### config.mk
export PLATFORM = asap7
export DESIGN_NAME = vth_read_detector
export DESIGN_NICKNAME = d
export VERILOG_FILES = /design/src/rtl/vth_read_detector.sv
export SDC_FILE = /design/constraint.sdc
export NUM_CORES = 1
export LEC_CHECK = 0
export ABC_AREA = 1
export BUFFER_PORTS_ARGS = -buffer_cell BUFx2_ASAP7_75t_R
export CAP_MARGIN = 20
export CORE_MARGIN = 1.5
export CORE_UTILIZATION = 60
export CORNER = TC
export DETAILED_ROUTE_END_ITERATION = 10
export MAX_ROUTING_LAYER = M5
export PLACE_DENSITY = 0.84
export SLEW_MARGIN = 0
export SYNTH_ARGS = -nofsm -noshare
export SYNTH_HDL_FRONTEND = slang
export SYNTH_SLANG_ARGS = --single-unit
### constraint.sdc
# times in ps, capacitances in fF
create_clock -name clk -period 2250 [get_ports clk]
set_clock_uncertainty 20 [all_clocks]
set_input_delay 112.5 -clock clk [delete_from_list [all_inputs] [get_ports clk]]
set_output_delay 112.5 -clock clk [all_outputs]
set_load 2 [all_outputs]
### src/rtl/vth_read_detector.sv
// vth_read_detector: quantise read voltages to MLC levels, align with written levels, count frame errors
//
// Ports:
//   clk, reset (sync, active-low)
//   level_in/level_valid : written level pushed into the alignment FIFO
//   vth_in/vth_valid     : post-retention voltage; each valid pops one written level
//   ref_v1..ref_v3       : read reference voltages
//   start                : clears counters and sticky flags, begins a frame
//   det_valid/det_level/det_written/sym_err : one-cycle-latency detection result
//   busy/done            : frame in progress / frame complete
//   total_cnt/sym_err_cnt/bit_err_cnt : saturating frame statistics
//   ovf/unf              : sticky FIFO overflow / underflow
module vth_read_detector #(
    parameter int VW        = 16,
    parameter int DEPTH     = 32,
    parameter int FRAME_LEN = 327648
) (
    input  logic          clk,
    input  logic          reset,
    input  logic [1:0]    level_in,
    input  logic          level_valid,
    input  logic [VW-1:0] vth_in,
    input  logic          vth_valid,
    input  logic [VW-1:0] ref_v1,
    input  logic [VW-1:0] ref_v2,
    input  logic [VW-1:0] ref_v3,
    input  logic          start,
    output logic          det_valid,
    output logic [1:0]    det_level,
    output logic [1:0]    det_written,
    output logic          sym_err,
    output logic          busy,
    output logic          done,
    output logic [31:0]   total_cnt,
    output logic [31:0]   sym_err_cnt,
    output logic [31:0]   bit_err_cnt,
    output logic          ovf,
    output logic          unf
);
    localparam int AW = $clog2(DEPTH);

    typedef enum logic [1:0] {IDLE, RUN, DONE} state_t;

    state_t        state, next_state;
    logic [1:0]    mem [DEPTH];
    logic [AW-1:0] wr_ptr, rd_ptr;
    logic [AW:0]   count;
    logic          empty, full, pop, push, count_en;
    logic [1:0]    q, head, gx, bit_err;
    logic [31:0]   total_next;

    function automatic logic [31:0] sat_add(input logic [31:0] a, input logic [1:0] b);
        logic [32:0] s;
        s = {1'b0, a} + 33'(b);
        return s[32] ? '1 : s[31:0];
    endfunction

    assign empty = (count == '0);
    assign full  = (count == (AW+1)'(DEPTH));
    assign pop   = vth_valid & ~empty;
    // A pop in the same cycle frees a slot, so a full FIFO still accepts the push.
    assign push  = level_valid & (~full | pop);
    assign head  = mem[rd_ptr];
    // Thermometer count stays meaningful even when the references are unordered.
    assign q     = 2'(vth_in >= ref_v1) + 2'(vth_in >= ref_v2) + 2'(vth_in >= ref_v3);
    assign gx    = (q ^ (q >> 1)) ^ (head ^ (head >> 1));
    assign bit_err = 2'(gx[1]) + 2'(gx[0]);
    // A detection coinciding with start is not counted: start clears instead.
    assign count_en   = pop & (state == RUN) & ~start;
    assign total_next = sat_add(total_cnt, 2'd1);

    always_ff @(posedge clk) begin
        if (!reset)
            state <= IDLE;
        else
            state <= next_state;
    end

    always_comb begin
        next_state = start ? RUN
                   : (count_en && total_next == 32'(FRAME_LEN)) ? DONE
                   : state;
    end

    always_comb begin
        busy = (state == RUN);
        done = (state == DONE);
    end

    always_ff @(posedge clk) begin
        if (push)
            mem[wr_ptr] <= level_in;
    end

    always_ff @(posedge clk) begin
        if (!reset) begin
            wr_ptr <= '0;
            rd_ptr <= '0;
            count  <= '0;
        end else begin
            wr_ptr <= wr_ptr + AW'(push);
            rd_ptr <= rd_ptr + AW'(pop);
            count  <= count + (AW+1)'(push) - (AW+1)'(pop);
        end
    end

    always_ff @(posedge clk) begin
        if (!reset) begin
            det_valid   <= 1'b0;
            det_level   <= '0;
            det_written <= '0;
            sym_err     <= 1'b0;
        end else begin
            det_valid <= pop;
            if (pop) begin
                det_level   <= q;
                det_written <= head;
                sym_err     <= (q != head);
            end
        end
    end

    always_ff @(posedge clk) begin
        if (!reset || start) begin
            total_cnt   <= '0;
            sym_err_cnt <= '0;
            bit_err_cnt <= '0;
        end else if (count_en) begin
            total_cnt   <= total_next;
            sym_err_cnt <= sat_add(sym_err_cnt, 2'(q != head));
            bit_err_cnt <= sat_add(bit_err_cnt, bit_err);
        end
    end

    always_ff @(posedge clk) begin
        if (!reset || start) begin
            ovf <= 1'b0;
            unf <= 1'b0;
        end else begin
            if (level_valid && full && !pop)
                ovf <= 1'b1;
            if (vth_valid && empty)
                unf <= 1'b1;
        end
    end
endmodule

==> results.tsv, run 1 <==
metric	value	unit
outcome	finished clean	
synth_comb_area_leader	simple AND/OR/NAND/NOR gates	
cts-root-buf	BUFx4	
initial_core_util	60.9	%
rr_startpoint	rd_ptr[1]	
synth_top_cell_area_share	30.5	%
clk_latency	94	ps
path_class	input pin to flip-flop	
postCtsHoldBufs	0	
vias	13190	
hold_path_class	input pin to flip-flop	
postRouteAntennaNets	0	
drt-initial-drc-count	288	
gp_congestion	0.616	
yosys.area_share.simple	28.3	%
synth_compound_area_share	25.3	%
crit_path_max_fanout	27	
core-area	292	sq um
power	276	uW
start_kind	input pin	
final_util	67.4	%
die_w	20.2	um
ys.flop_type	DFFHQNx1	
synth-xor-area-share	5.68	%
grtUsageTotal	13.7	%
slew_viol_final	0	
dieArea	409	sq um
hp-start	start	
drt_first_pass_iters	4	
synth-seq-cells	186	
yosys.area.top_type	DFFHQNx1	
slew_headroom	17.1	%
cts-buffers-inserted	17	
syn-num-nets	1618	
cts.clk_slew.worst_paths	19	ps
rsz0062_at_grt	no	
routedWlPerCell	1.98	um
n_antenna_cell	0	
cpMaxStageDelayCell	FAx1	
clockBufferDepth	2	
grt_overflow	0	
p_leak	0.183	uW
grt_pass1_wl	5780	um
finalCritPeriodShare	40.9	%
placed_cells	1792	
setup_violations	0	
num_io_pins	177	
fin_cells	1825	
yosysWarnings	1	
grt_pass1_vias	12220	
vdd_drop_max	0.647	mV
synthArstFlopShare	0	%
rows	63	
post-cts-setup-buffer-count	0	
crit_top_cell	INVx1	
synthAdderAreaFrac	0.861	%
grt_max_degree	74	
syn_area_per_cell	0.115	sq um
cts_sinks	186	
vias_per_cell	7.23	
fmax	1090	MHz
io_buffer_count	176	
ys_top_cells_by_area	DFFHQNx1, NAND2x1, AOI21x1, OA21x2, NOR2x1	
worstPathArrival	970	ps
drc	0	
syn2layout_area_growth	10.7	%
crit_path_end_kind	flip-flop	
critPathMaxStageDelay	104	ps
setup_tns	0	ps
power_per_cell_area	1400	nW/um^2
crit_buf_inv	5	
syn_area	178	sq um
drv_cap	0	
cts-htree-levels	4	
ys_types	41	
die_h	20.2	um
yosysSeqAreaShare	30.5	%
syn_inst	1544	
worst_slew_pin_slew	265	ps
dp_hpwl	2740	um
cts_tree	built	
worstPathRequired	2299	ps
cp-startpoint	vth_in[0]	
fin_crit	921	ps
cts_resized	0	
cp_top_family	simple AND/OR/NAND/NOR gates	
hold_violations	0	
final_nets	1760	
drive_gt1_share	30.0	%
wl	3620	um
[where the power goes]
group | switching (uW) | total [uW] | internal (uW)
combinational | 44.6 | 80.5 | 35.8
sequential | 5.33 | 113 | 108
clock | 45.5 | 82.4 | 37.0
total | 95.4 | 276 | 181
[state kept, by name (all words and copies together), names as in the netlist]
register     flops
ovf              1
wr_ptr           5
det_written      2
unf              1
det_valid        1
rd_ptr           5
mem             64
state            2
count            6
total_cnt       32
det_level        2
bit_err_cnt     32
sym_err          1
sym_err_cnt     32
[Yosys cell counts, types with 9 or more instances]
cell,instances
BUFx2,43
OA211x2,10
AOI221x1,10
AO21x1,110
NOR2x1,129
OR3x1,36
XOR2x2,56
AND3x1,74
NAND2x1,174
AOI21x1,128
OA21x2,115
NAND3x1,14
AND4x1,19
OAI21x1,28
OR2x2,40
INVx1,250
INVx2,10
AND2x2,41
DFFHQNx1,186
BUFx3,9
[cells in the final DEF, fill, tap and decap left out, types with 2 or more instances in the layout]
cell type / count
XOR2x2: 56
OA21x2: 115
NOR2x1: 129
INVx6: 3
OR2x2: 40
AO221x1: 3
AO21x1: 110
AND2x2: 41
INVx1: 248
OR3x1: 36
BUFx3: 4
FAx1: 3
INVx2: 11
AOI21x1: 128
AND5x1: 4
NAND2x1: 174
AOI221x1: 10
AND4x1: 19
NAND3x1: 14
CKINVDCx6p67: 2
INVx8: 3
NAND2x2: 2
BUFx2: 176
XNOR2x2: 7
BUFx10: 16
MAJx2: 7
AO22x1: 7
DFFHQNx1: 185
NOR3x1: 5
OA211x2: 10
AND3x1: 74
CKINVDCx10: 2
OAI21x1: 28
NOR2x2: 2
INVx3: 3
OR4x1: 8
[worst paths after layout]
check	endpoint	slack, ps	cells past startpoint
hold / removal	state[0]	33	3
setup / recovery	bit_err_cnt[28]	1329	28
setup reg to reg	bit_err_cnt[28]	1373	21
hold reg to reg	sym_err_cnt[31]	34	1
[final cells by class]
class / instances / area, sq um
Multi-Input combinational cell: 1039 / 107
Fill cell: 1555 / 95.2
Sequential cell: 186 / 54.3
Timing Repair Buffer: 181 / 13.6
Inverter: 261 / 11.7
Tap cell: 126 / 3.67
Clock buffer: 17 / 3.37
Clock inverter: 15 / 3.35
[stage by stage]
stage                     hold WS, ps  setup slack (ps)  instance area (sq um)
after floorplan                  32.0              1378                    178
after global placement           33.4              1263                    190
after detailed placement         33.8              1234                    190
after CTS                        33.7              1328                    196
after global routing             32.5              1296                    197
final                            33.4              1329                    197
[worst reg2reg max path, delay by kind of cell (launching register included)]
family / cells / stage delay, ps
flip-flops: 1 / 158
XOR/XNOR: 1 / 42
AO/OA/AOI/OAI: 6 / 140
AND/OR/NAND/NOR: 10 / 348
buffers and inverters: 3 / 133
adder cells (fa/ha/maj): 1 / 25
[cells by family after synthesis]
logic type / Yosys count
buf+inv: 319
flops: 186
xor+xnor: 63
compound gates: 416
fa+ha+maj: 10
simple gates: 550
[metal layers]
metal	vias to the layer above	GRT usage (%)	routed length, um
M4	92	3.48	367
M3	711	21.8	1780
M1	5274	-	-
M6	0	-	0
M5	0	1.61	78
M7	-	-	0
M2	7113	24.2	1390
Power figures use the tool's default switching activity.
==> run 2: changes to the inputs <==
--- a/config.mk
+++ b/config.mk
@@ -5,15 +5,15 @@
 export SDC_FILE = /design/constraint.sdc
 export NUM_CORES = 1
 export LEC_CHECK = 0
-export ABC_AREA = 1
+export ABC_AREA = 0
 export BUFFER_PORTS_ARGS = -buffer_cell BUFx2_ASAP7_75t_R
 export CAP_MARGIN = 20
 export CORE_MARGIN = 1.5
-export CORE_UTILIZATION = 60
+export CORE_UTILIZATION = 58
 export CORNER = TC
 export DETAILED_ROUTE_END_ITERATION = 10
 export MAX_ROUTING_LAYER = M5
-export PLACE_DENSITY = 0.84
+export PLACE_DENSITY = 0.82
 export SLEW_MARGIN = 0
 export SYNTH_ARGS = -nofsm -noshare
 export SYNTH_HDL_FRONTEND = slang
==> constraint.sdc (replaced) <==
# times in ps, capacitances in fF
create_clock -name clk -period 944 [get_ports clk]
set_clock_uncertainty 20 [all_clocks]
set_input_delay 47.2 -clock clk [delete_from_list [all_inputs] [get_ports clk]]
set_output_delay 47.2 -clock clk [all_outputs]
set_load 2 [all_outputs]
==> results.tsv, run 2 <==
metric	value	unit
synth_top_cell_area_share	35.6	%
vias	11421	
slew_headroom	31.4	%
rr_startpoint	rd_ptr[1]	
cts_resized	0	
cp-startpoint	vth_in[0]	
reg2reg_to	bit_err_cnt[9]	
syn_inst	1247	
grtUsageTotal	13.5	%
syn_area_per_cell	0.122	sq um
ys_types	37	
largest-register	mem	
grt_max_degree	47	
syn-num-nets	1321	
slew_viol_final	0	
final_nets	1469	
syn2layout_area_growth	12.5	%
drt_first_pass_iters	4	
worstPathArrival	848	ps
power.internal	445	uW
synth-seq-cells	186	
pwr-share-clk	31.6	%
hold_violations	0	
ys_top_cells_by_area	DFFHQNx1, XNOR2x2, NAND2x1, AO21x1, INVx1	
finalCritPeriodShare	84.8	%
start_kind	input pin	
dp_hpwl	2400	um
core-area	258	sq um
cts-buffers-inserted	17	
mostFrequentLayoutCells	DFFHQNx1, BUFx2, INVx1	
yosysMostFrequentCell	DFFHQNx1	
fin_crit	801	ps
rsz0062_at_grt	no	
die_w	19.2	um
reg2reg_depth	16	
initial_core_util	59.1	%
fmax	1250	MHz
drive_gt1_share	36.2	%
crit_end	bit_err_cnt[9]	
vdd_drop_max	1.93	mV
r2r_slack	149	ps
n_antenna_cell	0	
worst_slew_pin_slew	220	ps
p_leak	0.165	uW
die_h	19.2	um
dieArea	369	sq um
crit_path_end_kind	flip-flop	
largest_reg_flops	64	
syn_area	152	sq um
cts-root-buf	BUFx4	
num_io_pins	177	
hold_path_class	input pin to flip-flop	
grt_pass1_vias	10586	
p_seq_share	42.3	%
hold-path-cell-count	5	
crit_path_max_fanout	16	
ys.flop_type	DFFHQNx1	
clk_latency	88	ps
yosysSeqAreaShare	35.6	%
setup_violations	0	
power_per_cell_area	3720	nW/um^2
drv_cap	0	
postRouteAntennaNets	0	
cts.clk_slew.worst_paths	19	ps
net-switching-power	193	uW
rows	59	
path_class	input pin to flip-flop	
drt-initial-drc-count	274	
cts_tree	built	
grt_pass1_wl	5120	um
worstPathRequired	991	ps
io_buffer_count	176	
swShare	30.2	%
grt_overflow	0	
yosys.area.top_type	DFFHQNx1	
setup_tns	0	ps
clockBufferDepth	2	
synthArstFlopShare	0	%
power_frac_comb	26.1	%
yosysWarnings	1	
fin_ws	143	ps
routedWlPerCell	2.10	um
cts-htree-levels	4	
outcome	finished clean	
synth_top_cells_by_count	DFFHQNx1, INVx1, NAND2x1, AO21x1, NOR2x1	
gp_congestion	0.596	
drc	0	
wl	3210	um
cts_sinks	186	
pre_cts_slack	60.4	ps
vias_per_cell	7.48	
## run 2: cell types whose count changed after synthesis, sizes merged, moves of 20 or more
cell   previous run  this run
XNOR2             7        63
OR3              36        73
INV             261       180
OA21            115        76
NOR2            131        78
AOI21           128         6
OA211            10        42
AND3             75        55
XOR2             56         8
OR4               8        39
NAND2           176        96
OR5               1        27
## run 2: kinds of logic (layout without fill, tap and decap cells)
logic type	count (synthesis)	count (layout)	synth area share, %
AOI/OAI and AO/OA	285	285	20.2
xor gates and xnor gates	71	71	7.47
adders and majority gates	21	21	1.95
buffers and inverters	238	399	8.15
DFF	186	186	35.6
and+or+nand+nor	446	446	26.7
## run 2: worst min-delay path by stage
stage                    startpoint         endpoint  slack (ps)
floorplan           bit_err_cnt[31]  bit_err_cnt[31]          35
global placement    bit_err_cnt[31]  bit_err_cnt[31]          37
detailed placement  bit_err_cnt[31]  bit_err_cnt[31]          38
CTS                     level_valid              ovf           6
global route            level_valid              ovf           5
finish                  level_valid              ovf           7
## run 2: critical path, stage by stage
cell and delay [ps]:
BUFx2 14, INVx1 10, AND2x2 22, MAJx2 27, AO21x1 21, OA211x2 34
OR3x1 29, MAJx2 28, OA211x2 31, OA222x2 30, OA21x2 27, FAx1 82
XOR2x2 50, XNOR2x2 31, FAx1 27, OR5x1 57, OR3x1 51, OR5x1 62
OR2x2 32, NOR2x1 55, BUFx3 47, OA21x2 27
## run 2: what timing repair did
item / CTS / global route
hold buffers: 8 / 0
setup buffers: 0 / 0
endpoints found under the hold margin: 11 / 0
## run 2: per-layer routing
layer  routed length (um)  up-vias  GRT usage (%)
M7                      0        -              -
M6                      0        0              -
M5                     99        0           2.52
M4                    325       97           3.21
M3                   1550      665           20.8
M2                   1240     6112           24.1
M1                      -     4547              -
## run 2: power groups by stage
| stage | clock network, uW | logic (uW) | registers (uW) |
|---|---|---|---|
| 6_report | 202 | 167 | 270 |
| 5_1_grt | 209 | 174 | 270 |
| 4_1_cts | 202 | 167 | 270 |
| 3_5_place_dp | 0 | 165 | 279 |
| 3_3_place_gp | 0 | 163 | 279 |
| 2_1_floorplan | 0 | 142 | 277 |
## run 2: layout make-up
cell class	count	area, sq um
clock buffer	22	4.49
clock inverter	10	1.94
fill	1375	86.6
inverter	180	7.87
multi-input combinational	823	85.8
sequential	186	54.3
tap	118	3.44
timing repair buffer	187	13.7
## run 2: through the flow
step | power [uW] | cell area [sq um] | util (%) | cells | hold WS (ps)
3_5_place_dp | 443 | 164 | 63.7 | 1486 | 37.9
3_3_place_gp | 442 | 164 | 63.7 | 1486 | 36.7
4_1_cts | 639 | 171 | 66.4 | 1526 | 5.60
2_1_floorplan | 419 | 152 | - | 1247 | 34.6
5_1_grt | 653 | 171 | 66.4 | 1526 | 5.40
6_report | 638 | 171 | 66.4 | 1526 | 6.50
